--- src/rtl/console_pkg.sv ---
// Shared constants, character codes and state encoding for the text console controller.
package console_pkg;

    localparam int COLS = 50;
    localparam int ROWS = 38;
    localparam int XW   = 6;
    localparam int YW   = 6;
    localparam int CW   = 7;

    localparam logic [XW-1:0] LAST_COL = XW'(COLS - 1);
    localparam logic [YW-1:0] LAST_ROW = YW'(ROWS - 1);

    localparam logic [CW-1:0] SPACE = 7'h20;
    localparam logic [CW-1:0] CR    = 7'h0D;
    localparam logic [CW-1:0] LF    = 7'h0A;
    localparam logic [CW-1:0] BS    = 7'h08;
    localparam logic [CW-1:0] FF    = 7'h0C;

    typedef enum logic [2:0] {
        IDLE,
        WRITE,
        CLEAR,
        SCROLL_RD,
        SCROLL_WR,
        SCROLL_BLANK
    } state_t;

    function automatic logic is_printable(input logic [CW-1:0] c);
        return (c >= SPACE) && (c <= 7'h7E);
    endfunction

endpackage

--- src/rtl/text_console_ctrl_if.sv ---
// Character stream, framebuffer ports and status shared between the console controller and its environment.
interface text_console_ctrl_if;
    import console_pkg::*;

    logic [CW-1:0] char_data;
    logic          char_valid;
    logic          char_ready;
    logic          disp_busy;
    logic [XW-1:0] fb_raddr_x;
    logic [YW-1:0] fb_raddr_y;
    logic [CW-1:0] fb_rdata;
    logic          fb_we;
    logic [XW-1:0] fb_waddr_x;
    logic [YW-1:0] fb_waddr_y;
    logic [CW-1:0] fb_wdata;
    logic [XW-1:0] cursor_x;
    logic [YW-1:0] cursor_y;
    logic          busy;

    modport master (
        input  char_data, char_valid, disp_busy, fb_rdata,
        output char_ready, fb_raddr_x, fb_raddr_y, fb_we, fb_waddr_x, fb_waddr_y,
               fb_wdata, cursor_x, cursor_y, busy
    );

    modport slave (
        output char_data, char_valid, disp_busy, fb_rdata,
        input  char_ready, fb_raddr_x, fb_raddr_y, fb_we, fb_waddr_x, fb_waddr_y,
               fb_wdata, cursor_x, cursor_y, busy
    );

endinterface

--- src/rtl/console_cell_walker.sv ---
// Row-major (x,y) cell counter: loads (0,start_row), steps one cell per enable, flags the last cell of end_row.
module console_cell_walker
    import console_pkg::*;
(
    input  logic          clk,
    input  logic          rst,
    input  logic          load,
    input  logic          step,
    input  logic [YW-1:0] start_row,
    input  logic [YW-1:0] end_row,
    output logic [XW-1:0] x,
    output logic [YW-1:0] y,
    output logic          done
);

    assign done = (x == LAST_COL) && (y == end_row);

    // NOTE: non-blocking assignments make every register sample pre-edge values, independent of block order.
    always_ff @(posedge clk) begin
        if (rst) begin
            x <= '0;
            y <= '0;
        end else if (load) begin
            x <= '0;
            y <= start_row;
        end else if (step) begin
            if (x == LAST_COL) begin
                x <= '0;
                y <= (y == LAST_ROW) ? '0 : y + 1'b1;
            end else begin
                x <= x + 1'b1;
            end
        end
    end

endmodule

--- src/rtl/text_console_ctrl.sv ---
// Console sequencer: decodes the character stream, owns the cursor and runs clear / scroll-up
// sequences over the dual-port framebuffer, yielding the read port to the display fetch.
module text_console_ctrl
    import console_pkg::*;
(
    input  logic                clk_pixel,
    input  logic                rst,
    text_console_ctrl_if.master bus
);

    state_t        state, state_n;
    logic [XW-1:0] cur_x, cur_x_n;
    logic [YW-1:0] cur_y, cur_y_n;
    logic [CW-1:0] char_q;
    logic          accept;
    logic          line_feed;

    logic          w_load, w_step, w_done;
    logic [YW-1:0] w_start_row, w_end_row;
    logic [XW-1:0] w_x;
    logic [YW-1:0] w_y;

    assign accept       = (state == IDLE) && bus.char_valid;
    assign bus.cursor_x = cur_x;
    assign bus.cursor_y = cur_y;

    // The copy phase stops one row early; the bottom row is blanked separately.
    assign w_end_row = (state == SCROLL_RD || state == SCROLL_WR) ? LAST_ROW - 1'b1 : LAST_ROW;

    console_cell_walker u_walker (
        .clk       (clk_pixel),
        .rst       (rst),
        .load      (w_load),
        .step      (w_step),
        .start_row (w_start_row),
        .end_row   (w_end_row),
        .x         (w_x),
        .y         (w_y),
        .done      (w_done)
    );

    always_ff @(posedge clk_pixel) begin
        if (rst) begin
            state  <= CLEAR;
            cur_x  <= '0;
            cur_y  <= '0;
            char_q <= '0;
        end else begin
            state <= state_n;
            cur_x <= cur_x_n;
            cur_y <= cur_y_n;
            if (accept) char_q <= bus.char_data;
        end
    end

    always_comb begin
        // NOTE: every signal driven here gets a default first, so no branch can infer a latch.
        state_n        = state;
        cur_x_n        = cur_x;
        cur_y_n        = cur_y;
        line_feed      = 1'b0;
        w_load         = 1'b0;
        w_step         = 1'b0;
        w_start_row    = '0;
        bus.char_ready = 1'b0;
        bus.busy       = 1'b0;
        bus.fb_we      = 1'b0;
        bus.fb_waddr_x = '0;
        bus.fb_waddr_y = '0;
        bus.fb_wdata   = '0;
        bus.fb_raddr_x = '0;
        bus.fb_raddr_y = '0;

        case (state)
            IDLE: begin
                bus.char_ready = 1'b1;
                if (bus.char_valid) state_n = WRITE;
            end

            WRITE: begin
                state_n = IDLE;
                if (is_printable(char_q)) begin
                    bus.fb_we      = 1'b1;
                    bus.fb_waddr_x = cur_x;
                    bus.fb_waddr_y = cur_y;
                    bus.fb_wdata   = char_q;
                    if (cur_x != LAST_COL) begin
                        cur_x_n = cur_x + 1'b1;
                    end else begin
                        cur_x_n   = '0;
                        line_feed = 1'b1;
                    end
                end else begin
                    case (char_q)
                        CR: cur_x_n = '0;
                        LF: begin
                            cur_x_n   = '0;
                            line_feed = 1'b1;
                        end
                        BS: if (cur_x != '0) begin
                            cur_x_n        = cur_x - 1'b1;
                            bus.fb_we      = 1'b1;
                            bus.fb_waddr_x = cur_x - 1'b1;
                            bus.fb_waddr_y = cur_y;
                            bus.fb_wdata   = SPACE;
                        end
                        FF: begin
                            w_load  = 1'b1;
                            state_n = CLEAR;
                        end
                        default: ;
                    endcase
                end
                // On the bottom row a new line scrolls instead of moving the cursor down.
                if (line_feed) begin
                    if (cur_y != LAST_ROW) begin
                        cur_y_n = cur_y + 1'b1;
                    end else begin
                        w_load  = 1'b1;
                        state_n = SCROLL_RD;
                    end
                end
            end

            CLEAR: begin
                bus.busy       = 1'b1;
                bus.fb_we      = 1'b1;
                bus.fb_waddr_x = w_x;
                bus.fb_waddr_y = w_y;
                bus.fb_wdata   = SPACE;
                w_step         = 1'b1;
                if (w_done) begin
                    state_n = IDLE;
                    cur_x_n = '0;
                    cur_y_n = '0;
                end
            end

            SCROLL_RD: begin
                bus.busy       = 1'b1;
                bus.fb_raddr_x = w_x;
                bus.fb_raddr_y = w_y + 1'b1;
                if (!bus.disp_busy) state_n = SCROLL_WR;
            end

            SCROLL_WR: begin
                bus.busy       = 1'b1;
                bus.fb_raddr_x = w_x;
                bus.fb_raddr_y = w_y + 1'b1;
                bus.fb_we      = 1'b1;
                bus.fb_waddr_x = w_x;
                bus.fb_waddr_y = w_y;
                bus.fb_wdata   = bus.fb_rdata;
                if (w_done) begin
                    w_load      = 1'b1;
                    w_start_row = LAST_ROW;
                    state_n     = SCROLL_BLANK;
                end else begin
                    w_step  = 1'b1;
                    state_n = SCROLL_RD;
                end
            end

            SCROLL_BLANK: begin
                bus.busy       = 1'b1;
                bus.fb_we      = 1'b1;
                bus.fb_waddr_x = w_x;
                bus.fb_waddr_y = w_y;
                bus.fb_wdata   = SPACE;
                w_step         = 1'b1;
                if (w_done) state_n = IDLE;
            end

            default: state_n = CLEAR;
        endcase
    end

endmodule

--- src/flat_wrapper.sv ---
// flat-port wrapper written by rule: the top's interface ports become plain ports
module text_console_ctrl_flat import console_pkg::*;
  (clk_pixel, rst, bus_char_data, bus_char_valid, bus_disp_busy, bus_fb_rdata, bus_char_ready, bus_fb_raddr_x, bus_fb_raddr_y, bus_fb_we, bus_fb_waddr_x, bus_fb_waddr_y, bus_fb_wdata, bus_cursor_x, bus_cursor_y, bus_busy);
  text_console_ctrl_if bus_i ();
  input  logic clk_pixel;
  input  logic rst;
  input wire logic [$bits(bus_i.char_data)-1:0] bus_char_data;
  input wire logic [$bits(bus_i.char_valid)-1:0] bus_char_valid;
  input wire logic [$bits(bus_i.disp_busy)-1:0] bus_disp_busy;
  input wire logic [$bits(bus_i.fb_rdata)-1:0] bus_fb_rdata;
  output wire logic [$bits(bus_i.char_ready)-1:0] bus_char_ready;
  output wire logic [$bits(bus_i.fb_raddr_x)-1:0] bus_fb_raddr_x;
  output wire logic [$bits(bus_i.fb_raddr_y)-1:0] bus_fb_raddr_y;
  output wire logic [$bits(bus_i.fb_we)-1:0] bus_fb_we;
  output wire logic [$bits(bus_i.fb_waddr_x)-1:0] bus_fb_waddr_x;
  output wire logic [$bits(bus_i.fb_waddr_y)-1:0] bus_fb_waddr_y;
  output wire logic [$bits(bus_i.fb_wdata)-1:0] bus_fb_wdata;
  output wire logic [$bits(bus_i.cursor_x)-1:0] bus_cursor_x;
  output wire logic [$bits(bus_i.cursor_y)-1:0] bus_cursor_y;
  output wire logic [$bits(bus_i.busy)-1:0] bus_busy;
  assign bus_i.char_data = bus_char_data;
  assign bus_i.char_valid = bus_char_valid;
  assign bus_i.disp_busy = bus_disp_busy;
  assign bus_i.fb_rdata = bus_fb_rdata;
  assign bus_char_ready = bus_i.char_ready;
  assign bus_fb_raddr_x = bus_i.fb_raddr_x;
  assign bus_fb_raddr_y = bus_i.fb_raddr_y;
  assign bus_fb_we = bus_i.fb_we;
  assign bus_fb_waddr_x = bus_i.fb_waddr_x;
  assign bus_fb_waddr_y = bus_i.fb_waddr_y;
  assign bus_fb_wdata = bus_i.fb_wdata;
  assign bus_cursor_x = bus_i.cursor_x;
  assign bus_cursor_y = bus_i.cursor_y;
  assign bus_busy = bus_i.busy;
  text_console_ctrl u_core (.clk_pixel(clk_pixel), .rst(rst), .bus(bus_i));
endmodule
--- config.mk ---
export PLATFORM = asap7
export DESIGN_NAME = text_console_ctrl_flat
export DESIGN_NICKNAME = d
export VERILOG_FILES = /design/src/rtl/console_pkg.sv /design/src/rtl/text_console_ctrl_if.sv /design/src/rtl/console_cell_walker.sv /design/src/rtl/text_console_ctrl.sv /design/src/flat_wrapper.sv
export SDC_FILE = /design/constraint.sdc
export NUM_CORES = 1
export LEC_CHECK = 0
export BUFFER_PORTS_ARGS = -buffer_cell BUFx2_ASAP7_75t_R
export CAP_MARGIN = 10
export CORE_ASPECT_RATIO = 0.6
export CORE_MARGIN = 1.5
export CORE_UTILIZATION = 30
export CORNER = WC
export DETAILED_ROUTE_END_ITERATION = 8
export GPL_TIMING_DRIVEN = 0
export PLACE_DENSITY_LB_ADDON = 0.25
export SYNTH_ARGS = -nofsm -noshare
export SYNTH_HDL_FRONTEND = slang
export SYNTH_SLANG_ARGS = --single-unit
--- constraint.sdc ---
# times in ps, capacitances in fF
create_clock -name clk_pixel -period 1102 [get_ports clk_pixel]
set_input_delay 0 -clock clk_pixel [delete_from_list [all_inputs] [get_ports clk_pixel]]
set_output_delay 0 -clock clk_pixel [all_outputs]
set_load 0.5 [all_outputs]
Word-level counts from Yosys, hierarchy flattened
Index checks and enable logic that the tools add are counted.

word-level totals
  output and inout bits = 46
  flip-flop bits (word level) = 34
  input port bits = 18
  logic and storage cells = 112

cells by class
  $lt $le $gt $ge = 2
  muxes and demuxes = 58
  reduce and logical (&&, ||, !) cells = 19
  equal/unequal tests = 22
  $add $sub $neg = 5

operators by type and width
  operator                                                                 count
  6-bit two-way mux                                                        22
  6-bit case mux with 2 select lines                                       5
  7-bit by 4-bit == test with 1-bit output, second input constant          4
  6-bit by 1-bit adder with 6-bit output, second input constant            4
  3-bit two-way mux                                                        7
  7-bit case mux with 3 select lines                                       1
  1-bit two-way mux                                                        16
  3-bit case mux with 5 select lines                                       1
  7-bit two-way mux                                                        2
  6-bit == test, second input constant                                     2
  6-bit inequality test, second input constant                             2
  4-bit AND reduction                                                      2
  2-bit OR reduction                                                       4
  7-bit by 6-bit >= comparator with 1-bit output, second input constant    1
  7-bit <= comparator, second input constant                               1
  3-bit by 2-bit == test with 1-bit output, second input constant          2
  3-bit == test, second input constant                                     2
  6-bit == test                                                            1
  2-bit by 1-bit inequality test with 1-bit output, second input constant  3
  2-bit inequality test, second input constant                             3
  1-bit case mux with 2 select lines                                       3
  2-bit nonzero test                                                       3
  6-bit nonzero test                                                       1
  6-bit by 1-bit subtractor with 6-bit output, second input constant       1
  other kinds (11)                                                         13

Depth between registers and ports, before layout
Gate-level depths: netlist (run 1).

  depth after elaboration = 9
  mapped depth = 10
  mapped depth without buffers = 7

Hierarchy
A second synthesis (run 1) with hierarchy kept.

second synthesis, totals
  cells, all modules = 397
  area, all modules = 46.146 um^2

modules (own cells, without submodules)
  module               cells each  instances  area each (um^2)
  text_console_ctrl    298         1          34.073
  console_cell_walker  99          1          12.072

Worst setup path after synthesis (run 1)
No wires, ideal clock.

  path kind = register to register
  start = reg u_core.u_walker.x[2]
  end = reg u_core.cur_y[0], in the netlist u_core.bus.cursor_y[0]
  buffers on the path = 2
  required time = 1074.7 ps
  arrival time = 448.5 ps
  cell stages (with the launch flop) = 10
  path slack = 626.2 ps
  cells stage by stage = DFFHQNx1 -> BUFx6f -> NAND2x1 -> OR5x2 -> NOR2x1 -> AO32x1 -> AND3x2 -> OR2x2 -> OA211x2 -> BUFx3

between the ends
  cells in the longest elaborated chain, start to end = 4

ends and longest elaborated chain
  element                          RTL line                   source
  from (decl)                      console_cell_walker.sv:11  output logic [XW-1:0] x,
  from (signal assigned)           console_cell_walker.sv:31  x <= x + 1'b1;
  6-bit == test                    console_cell_walker.sv:16  assign done = (x == LAST_COL) && (y == end_row);
  1-bit logical AND                console_cell_walker.sv:16
  2-bit inequality test (no line)  --
  4-bit AND reduction (no line)    --
  to (signal assigned)             text_console_ctrl.sv:51    cur_y <= cur_y_n;
  to (decl)                        text_console_ctrl.sv:13    logic [YW-1:0] cur_y, cur_y_n;

No other way between the ends.
A chain may end at the register's enable or synchronous reset.

Final worst setup path (run 1)
  start = reg u_core.cur_x[0], in the netlist u_core.bus.cursor_x[0]
  end = out bus_fb_waddr_y[0]

between the ends
  cells in the longest elaborated chain, start to end = 5

ends and longest elaborated chain
  element                             RTL line                  source
  from (decl)                         text_console_ctrl.sv:12   logic [XW-1:0] cur_x, cur_x_n;
  from (signal assigned)              text_console_ctrl.sv:50   cur_x <= cur_x_n;
  6-bit nonzero test                  text_console_ctrl.sv:100  BS: if (cur_x != '0) begin
  6-bit two-way mux                   text_console_ctrl.sv:100
  6-bit two-way mux                   text_console_ctrl.sv:94   case (char_q)
  6-bit two-way mux                   text_console_ctrl.sv:82   if (is_printable(char_q)) begin
  6-bit case mux with 2 select lines  text_console_ctrl.sv:74   case (state)
  to (decl)                           flat_wrapper.sv:16        output wire logic [$bits(bus_i.fb_waddr_y)-1:0] bus_fb_waddr_y;

No other way between the ends.

==> metrics.md, run 1 <==
| Metric | Value |
|---|---|
| Status | finished, final reports clean |
| Max-cap violations | 0 |
| Clock share of power | 15.0% |
| Total Neg Setup Slack | 0 ps |
| WHS | 12.6 ps |
| GRT Util Overall | 6.37% |
| Hold Path Class | in2reg |
| # IOs | 64 |
| Final hold viol count | 0 |
| Largest stage delay, worst path | 86 ps |
| Die X | 18.5 um |
| Pre-CTS setup slack | 579 ps |
| RSZ-0062 raised after global routing | false |
| Number of buffers created by CTS | 5 |
| Crit path kind | reg2out |
| Crit-path cells | BUFx2 > AND4x1 > AND2x2 > AO21x1 > AO21x1 > BUFx2 > BUFx2 > OAI22x1 > BUFx2 |
| Final setup violation count | 0 |
| Syn Area/Cell | 0.114 sq um |
| Layout Utilization | 36.1% |
| Area growth, synth to finish | 18.4% |
| Crit path required time | 1102 ps |
| Wire length of the first global-routing pass | 1.83 mm |
| Post-route ant nets | 0 |
| Proportion of power drawn by combinational gates | 55.6% |
| M2 Wirelength | 559 um |
| P_sw | 0.0522 mW |
| Ant diodes | 0 |
| Worst EP arrival | 603 ps |
| Most common cell after layout, fill and taps aside | BUFx2 |
| Startpoint Class | flip-flop |
| Sequential Power Share | 29.4% |
| Syn. warnings | 1 |
| CTS tree | built |
| Crit. Startpoint | u_core.bus.cursor_x[0] |
| Yosys reg bits | 34 |
| First-pass DRT Iterations | 3 |
| Crit-path max FO | 10 |
| Post-route DRC | 0 |
| CP Capture Point | bus_fb_waddr_y[0] |
| Post-CTS setup buffers | 0 |
| Static leakage | 793 nW |
| Slew Viols, Final | 0 |
| Row cnt | 34 |
| Crit path buf inv count | 4 |
| CTS Sinks | 34 |
| Core area | 142 sq um |
| Routed WL | 1.22 mm |
| Gr ovfl total | 0 |
| Clock Skews | 6.01 ps |
| Worst vdd ir | 0.558 mV |
| DR iter-0 viols | 109 |
| M3 wire length | 489 um |
| H-Tree Depth | 2 |
| DIE AREA | 228 sq um |
| Clk buf depth | 2 |
| Gp weighted congestion | 0.576 |
| Buffers added on ports | 62 |
| Pwr Density | 2470 mW/mm^2 |
| Critical path depth | 9 |
| Sequential area share after synthesis | 22.9% |
| Largest net degree at the start of global routing | 13 |
| CTS Root Cell | BUFx4 |
| FF-to-FF path depth | 8 |
| Worst-margin pin slew | 160 ps |
| Int Power | 0.0738 mW |
| Vias in the first global route | 3447 |
| Switching portion of total power | 41.2% |
| Top Family by Delay on Critical Path | buffers and inverters |
| Starting Density | 30.5% |
| Synthesized area | 43.4 sq um |
| Worst Setup End Kind | primary output |
| Via density | 7.30 |
| Die height | 12.3 um |
| Critical-path top delay cell | DFFHQNx1 |
| Slew Limit Headroom | 50.0% |
| Net Count, Synth | 399 |
| CTS resizes | 0 |
| Total power draw | 0.127 mW |
| Synth cell types | 35 |
| Crit-path most repeated cell | BUFx2 |
| RR Endpoint | u_core.bus.cursor_x[1] |
| Post-DP HPWL | 965 um |
| Routed WL per cell | 2.30 um |
| Min Tclk post-route | 603 ps |
| Reg clk slew, reported paths | 37 ps |
| Achievable clock frequency | 1.66 GHz |
| Share of post-route cells with drive strength above 1 | 47.1% |
| Commonest non-fill, non-tap cells in the layout | BUFx2 (117), DFFHQNx1 (34), INVx1 (30) |
| Via count | 3860 |
| Layout net count | 478 |
| Reg2Reg Setup Slack | 578 ps |
| CTS hold repair buffers | 10 |
| Final period utilization | 54.8% |
| Final WS setup | 499 ps |
| Worst-skew pair later-pin latency | 83 ps |
| Mapped Cells | 381 |
| Reg2reg start | u_core.char_q[6] |
| M4 wire len | 139 um |
logic make-up after synthesis:
| family | synth area share (%) |
|---|---|
| xor+xnor | 5.55 |
| compound gates | 27.0 |
| buf+inv | 13.7 |
| flops | 22.9 |
| simple gates | 30.8 |
sequential cells by signal, indices dropped and copies added, names as in the netlist:
register and count:
u_core.bus.cursor_x 6, u_core.bus.cursor_y 6, u_core.u_walker.y 6, u_core.state 3, u_core.char_q 7, u_core.u_walker.x 6
stage by stage:
step / std cells / instance area (sq um)
6_report: 529 / 51.4
5_1_grt: 529 / 51.4
4_1_cts: 529 / 51.4
3_5_place_dp: 511 / 49.9
3_3_place_gp: 511 / 49.9
2_1_floorplan: 381 / 43.4
layout make-up:
type                       instances  area [sq um]
inverter                          32          1.43
tap                               68          1.98
fill                             740          90.9
clock buffer                       5         0.510
sequential                        34          9.91
timing repair buffer              72          5.25
clock inverter                     3         0.248
buffer                            56          4.53
multi-input combinational        259          27.5
synth_stat cells (all sizes together):
library cell | n | area, sq um
AND2 | 19 | 1.72
AND3 | 22 | 1.94
AND4 | 6 | 0.612
AND5 | 4 | 0.467
AO21 | 23 | 2.01
AO211 | 2 | 0.467
AO22 | 4 | 0.525
AO221 | 2 | 0.292
AO31 | 1 | 0.233
AO32 | 16 | 1.87
AOI21 | 3 | 0.350
BUF | 56 | 4.53
DFFHQN | 34 | 9.91
INV | 32 | 1.43
NAND2 | 20 | 1.75
NAND3 | 2 | 0.321
NOR2 | 27 | 2.42
NOR3 | 2 | 0.321
OA21 | 12 | 1.22
OA211 | 15 | 1.75
OAI21 | 12 | 1.40
OAI22 | 11 | 1.60
OR2 | 12 | 1.05
OR3 | 17 | 1.49
OR4 | 9 | 0.919
OR5 | 3 | 0.365
XNOR2 | 12 | 1.92
XOR2 | 3 | 0.481
routing by layer:
metal | GRT usage (%) | vias up | part of all wire, %
M1 | - | 1476 | -
M5 | 1.21 | 0 | 2.5
M4 | 2.73 | 41 | 11
M7 | 0 | - | 0
M3 | 10.4 | 269 | 40
M6 | 0 | 0 | 0
M2 | 16.8 | 2074 | 46
worst min path at each step:
stage	start	slack, ps	to	cells past startpoint
after floorplan	bus_fb_rdata[5]	33	bus_fb_wdata[5]	1
after global placement	rst	54	u_core.bus.cursor_x[1]	2
after detailed placement	rst	57	u_core.bus.cursor_x[1]	2
after CTS	rst	11	u_core.bus.cursor_x[2]	4
after global routing	rst	14	u_core.bus.cursor_x[2]	4
final	rst	13	u_core.bus.cursor_x[2]	4
power by group through the flow:
stage | clock network (mW) | logic [mW] | registers (mW)
detailed placement | 0 | 0.0701 | 0.0385
floorplan | 0 | 0.0564 | 0.0382
CTS | 0.0192 | 0.0707 | 0.0373
global route | 0.0201 | 0.0739 | 0.0374
global placement | 0 | 0.0696 | 0.0385
finish | 0.0190 | 0.0704 | 0.0373
worst min-delay path: stages:
cell	delay [ps]
BUFx2	19
BUFx2	42
NOR3x1	29
AO21x1	29
(Power assumes the default switching activity.)
==> run 2: changes to the inputs <==
==> constraint.sdc (replaced) <==
# times in ps, capacitances in fF
create_clock -name clk_pixel -period 536 [get_ports clk_pixel]
set_input_delay 0 -clock clk_pixel [delete_from_list [all_inputs] [get_ports clk_pixel]]
set_output_delay 0 -clock clk_pixel [all_outputs]
set_load 0.5 [all_outputs]
==> run 2 against run 1 <==
  * Core utilization grew 0.51 points
  * Critical path depth decreased by 1
  * Flip-flop and latch count unchanged
  * First-iteration DRC count decreased by 8.3%
  * Clock skew down 0.12 ps
  * Critical endpoint is now u_core.u_walker.x[3]
  * Worst hold slack worse by 2.3 ps
==> metrics.md, run 2 (synthesized netlist as in run 1, its figures left out) <==
| Metric | Value |
|---|---|
| Final hold viol count | 0 |
| Routed WL | 1.22 mm |
| Crit-path cells | INVx1 > OA211x2 > OR4x1 > AND2x2 > NAND2x1 > AND3x1 > OA211x2 > BUFx6f |
| Min Tclk post-route | 520 ps |
| Share of post-route cells with drive strength above 1 | 48.1% |
| Gr ovfl total | 0 |
| Die height | 12.3 um |
| Number of buffers created by CTS | 5 |
| FILL cells | 743 |
| Static leakage | 817 nW |
| Achievable clock frequency | 1.92 GHz |
| Gp weighted congestion | 0.576 |
| Post-route DRC | 0 |
| Via density | 7.16 |
| Crit-path most repeated cell | OA211x2 |
| Hold Path Class | in2reg |
| Ant diodes | 0 |
| RSZ-0062 raised after global routing | false |
| Placed Cells | 511 |
| Worst-margin pin slew | 116 ps |
| CTS Root Cell | BUFx4 |
| Top Family by Delay on Critical Path | simple AND/OR/NAND/NOR gates |
| Largest Register | u_core.char_q |
| Crit path required time | 604 ps |
| Startpoint Class | flip-flop |
| Critical-path top delay cell | DFFHQNx1 |
| Clock Skews | 5.89 ps |
| # IOs | 64 |
| Die X | 18.5 um |
| Slew Limit Headroom | 63.7% |
| CTS tree | built |
| Commonest non-fill, non-tap cells in the layout | BUFx2 (115), DFFHQNx1 (34), INVx1 (30) |
| Area growth, synth to finish | 20.1% |
| Max-cap violations | 0 |
| CTS Sinks | 34 |
| Vias in the first global route | 3459 |
| Pre-CTS setup slack | 13.1 ps |
| Via count | 3811 |
| Starting Density | 30.5% |
| Final setup violation count | 0 |
| Total Neg Setup Slack | 0 ps |
| Wire length of the first global-routing pass | 1.83 mm |
| Final WS setup | 16.4 ps |
| Crit-path max FO | 8 |
| GRT Util Overall | 6.38% |
| Most common cell after layout, fill and taps aside | BUFx2 |
| Buffers added on ports | 62 |
| Finished Layout Cells | 532 |
| Layout net count | 481 |
| H-Tree Depth | 2 |
| Row cnt | 34 |
| DIE AREA | 228 sq um |
| Reg clk slew, reported paths | 37 ps |
| Post-DP HPWL | 965 um |
| Slew Viols, Final | 0 |
| Crit path buf inv count | 2 |
| DR iter-0 viols | 100 |
| Crit path kind | reg2reg |
| Status | finished, final reports clean |
| Pwr Density | 5020 mW/mm^2 |
| Max reg flops | 7 |
| Post-route ant nets | 0 |
| Clk buf depth | 2 |
| Largest net degree at the start of global routing | 13 |
| Largest stage delay, worst path | 90 ps |
| Final period utilization | 96.9% |
| Worst Setup End Kind | flip-flop |
| Worst EP arrival | 587 ps |
| First-pass DRT Iterations | 3 |
| Core area | 142 sq um |
| Worst-skew pair later-pin latency | 83 ps |
| Worst vdd ir | 1.14 mV |
| Routed WL per cell | 2.29 um |
[run 2: changes by cell type in the layout (fill, tap and decap cells not counted), sizes merged]
cell  before  now
BUF      133  136
[run 2: worst paths after layout]
| path | cells past startpoint | startpoint | slack (ps) | endpoint |
|---|---|---|---|---|
| worst min-delay path | 4 | rst | 10 | u_core.bus.cursor_x[2] |
| worst max-delay path | 8 | u_core.state[0] | 16 | u_core.u_walker.x[3] |
| worst min register to register | 3 | u_core.u_walker.x[1] | 120 | u_core.u_walker.x[1] |
| worst max register to register | 8 | u_core.state[0] | 16 | u_core.u_walker.x[3] |
[run 2: metrics by stage]
stage	area, sq um	hold slack, ps	total power, mW	util, %
4_1_cts	51.7	10.3	0.261	36.3
2_1_floorplan	43.4	32.6	0.194	-
3_5_place_dp	49.9	56.5	0.222	35.1
5_1_grt	52.1	12.0	0.271	36.6
3_3_place_gp	49.9	53.9	0.221	35.1
6_report	52.1	10.3	0.261	36.6
[run 2: layout make-up]
class	instances	area [sq um]	share of cell area, %
repair buffers	75	5.47	10.5
plain buffers	56	4.96	9.52
well taps	68	1.98	3.81
inverters	32	1.43	2.74
clock buffers	5	0.510	0.980
flip-flops and latches	34	9.91	19.0
multi-input cells	259	27.6	53.0
clock inverters	3	0.248	0.476
[run 2: worst register-to-register path, stage by stage (launching register included)]
cell and delay [ps]:
DFFHQNx1 90, INVx1 46, OA211x2 75, OR4x1 78, AND2x2 47, NAND2x1 22, AND3x1 70, OA211x2 54
BUFx6f 24
[run 2: routing by layer]
metal	wire, um	GRT usage (%)	share of wire [%]
M7	0	0	0
M6	0	0	0
M5	30	1.21	2.5
M4	125	2.73	10
M3	487	10.5	40
M2	575	16.8	47
[run 2: repair_timing]
item,in CTS,in global routing
pin swaps,0,0
resized for setup,9,5
setup buffers,1,2
hold buffers,10,0
hold endpoints to repair,11,0
setup endpoints to repair,14,16
[run 2: power breakdown]
| part | leakage [nW] | internal (mW) | switching, mW | total, mW |
|---|---|---|---|---|
| clock network | 12.1 | 0.0154 | 0.0237 | 0.0391 |
| logic | 717 | 0.0662 | 0.0787 | 0.146 |
| registers | 87.6 | 0.0713 | 0.00520 | 0.0766 |
| total | 817 | 0.153 | 0.108 | 0.261 |
==> run 3: changes to the inputs <==
--- a/config.mk
+++ b/config.mk
@@ -12,8 +12,10 @@
 export CORE_UTILIZATION = 30
 export CORNER = WC
 export DETAILED_ROUTE_END_ITERATION = 8
+export GPL_ROUTABILITY_DRIVEN = 1
 export GPL_TIMING_DRIVEN = 0
 export PLACE_DENSITY_LB_ADDON = 0.25
+export REMOVE_ABC_BUFFERS = 1
 export SYNTH_ARGS = -nofsm -noshare
 export SYNTH_HDL_FRONTEND = slang
 export SYNTH_SLANG_ARGS = --single-unit
==> run 3 against run 2 <==
  * Combinational power down 14%
  * Worst hold slack better by 6.7 ps
  * Critical path type unchanged
  * Global-route usage down 0.61 points
  * Core utilization fell by 2.8 points
  * Clock power down 9.0%
  * Sequential share of layout area grew 1.8 points
  * Critical path depth shrank 1
  * Die area is the same
  * Maximum frequency is essentially flat
  * Sequential power is 12% higher
  * Flip-flop and latch count unchanged
==> metrics.md, run 3 (synthesized netlist as in run 1, its figures left out) <==
| Metric | Value |
|---|---|
| Post-DP HPWL | 857 um |
| Via count | 3617 |
| Gr ovfl total | 0 |
| Hold Path Class | in2reg |
| Via density | 7.46 |
| Wire length of the first global-routing pass | 1.70 mm |
| Max reg flops | 7 |
| Slew Limit Headroom | 20.3% |
| M2 Wirelength | 552 um |
| Die X | 18.5 um |
| Routed WL per cell | 2.29 um |
| CTS tree | built |
| Total Neg Setup Slack | 0 ps |
| Status | finished, final reports clean |
| Final setup violation count | 0 |
| Post-route DRC | 0 |
| Final hold viol count | 0 |
| Clock Skews | 4.58 ps |
| H-Tree Depth | 2 |
| Achievable clock frequency | 1.93 GHz |
| Crit-path max FO | 14 |
| Row cnt | 34 |
| Total power draw | 0.247 mW |
| CTS Root Cell | BUFx4 |
| Vias in the first global route | 3149 |
| Reg clk slew, reported paths | 31 ps |
| Static leakage | 699 nW |
| Slew Viols, Final | 0 |
| Routed WL | 1.11 mm |
| DR iter-0 viols | 96 |
| Worst EP arrival | 580 ps |
| First-pass DRT Iterations | 4 |
| Worst-skew pair later-pin latency | 81 ps |
| Worst Setup End Kind | flip-flop |
| Crit path required time | 597 ps |
| Final period utilization | 96.9% |
| RSZ-0062 raised after global routing | false |
| Hold Crit Depth | 3 |
| M3 wire length | 421 um |
| FF-to-FF path depth | 7 |
| Hold path start | bus_char_valid |
| GRT Util Overall | 5.77% |
| Largest Register | u_core.char_q |
| DIE AREA | 228 sq um |
| Most common cell after layout, fill and taps aside | BUFx2 |
| Min Tclk post-route | 519 ps |
| Crit path kind | reg2reg |
| WHS Endpoint | u_core.char_q[0] |
| Reg2reg start | u_core.state[2] |
| Area growth, synth to finish | 10.9% |
| CTS Sinks | 34 |
| FILL cells | 731 |
| Layout net count | 436 |
| Starting Density | 30.5% |
| RR Endpoint | u_core.u_walker.x[4] |
| Startpoint Class | flip-flop |
| Worst vdd ir | 1.68 mV |
| Worst-margin pin slew | 255 ps |
| # IOs | 64 |
| Gp weighted congestion | 0.537 |
| Placed Cells | 456 |
| M4 wire len | 112 um |
| Buffers added on ports | 63 |
| Post-route ant nets | 0 |
| Reg2Reg Setup Slack | 17 ps |
| Ant diodes | 0 |
| Max-cap violations | 0 |
| Largest net degree at the start of global routing | 27 |
| Core area | 142 sq um |
| Die height | 12.3 um |
| Commonest non-fill, non-tap cells in the layout | BUFx2 (84), INVx1 (28), DFFHQNx1 (27) |
| Clk buf depth | 2 |
| Pwr Density | 5130 mW/mm^2 |
| Share of post-route cells with drive strength above 1 | 44.6% |
| Number of buffers created by CTS | 5 |
| Finished Layout Cells | 485 |
-- run 3: cell types whose count changed in the layout (fill, tap and decap cells not counted), moves of 6 or more --
cell      change
DFFHQNx1      -7
DFFHQNx2      +7
BUFx2        -31
BUFx6f        -6
BUFx3         -7
-- run 3: final cells by class --
cell class / instances / area, sq um / share of cell area (%)
Multi-Input combinational cell: 259 / 27.6 / 57.4
Tap cell: 68 / 1.98 / 4.12
Timing Repair Buffer: 86 / 6.42 / 13.3
Sequential cell: 34 / 10.0 / 20.8
Inverter: 32 / 1.46 / 3.03
Clock buffer: 6 / 0.627 / 1.30
-- run 3: timing repair --
action,CTS,global route
pin swaps,0,0
gates resized for setup,12,2
endpoints found under the hold margin,11,0
hold buffers,17,0
endpoints found under the setup margin,41,27
setup buffers,3,3
-- run 3: how the worst max path moves through the flow --
stage	slack [ps]	end	from	cells past startpoint
global placement	-106	u_core.u_walker.x[4]	u_core.state[0]	7
detailed placement	-110	u_core.u_walker.x[4]	u_core.state[0]	7
global route	2	u_core.u_walker.x[4]	u_core.state[2]	7
floorplan	-24	u_core.u_walker.x[4]	u_core.state[0]	7
finish	17	u_core.u_walker.x[4]	u_core.state[2]	7
CTS	6	u_core.u_walker.x[4]	u_core.state[2]	7
-- run 3: where the power goes --
| group | leakage (nW) | switching (mW) | internal (mW) |
|---|---|---|---|
| sequential | 91.3 | 0.0138 | 0.0720 |
| combinational | 598 | 0.0676 | 0.0570 |
| clock | 10.1 | 0.0197 | 0.0159 |
-- run 3: through the flow --
step	setup WS (ps)	utilization [%]	hold slack (ps)	cell area, sq um
2_1_floorplan	-23.7	-	-8.68	38.8
3_3_place_gp	-106	31.9	55.4	45.4
3_5_place_dp	-110	31.9	54.3	45.4
4_1_cts	6.45	33.6	16.0	47.9
5_1_grt	1.54	33.8	14.4	48.1
6_report	16.8	33.8	17.0	48.1
-- run 3: layer usage --
layer	track usage, %	up-vias	part of all wire [%]
M1	-	1390	-
M2	16.3	1950	50
M3	8.83	234	38
M4	2.19	43	10
M5	0.902	0	2.3
M6	0	0	0
M7	0	-	0
-- run 3: critical path: stages, from the launching register on --
cell and delay [ps]:
DFFHQNx2 123, INVx2 53, OR3x2 81, AND2x4 75
NOR2x2 37, NOR3x1 37, AND2x2 45, OA211x2 41
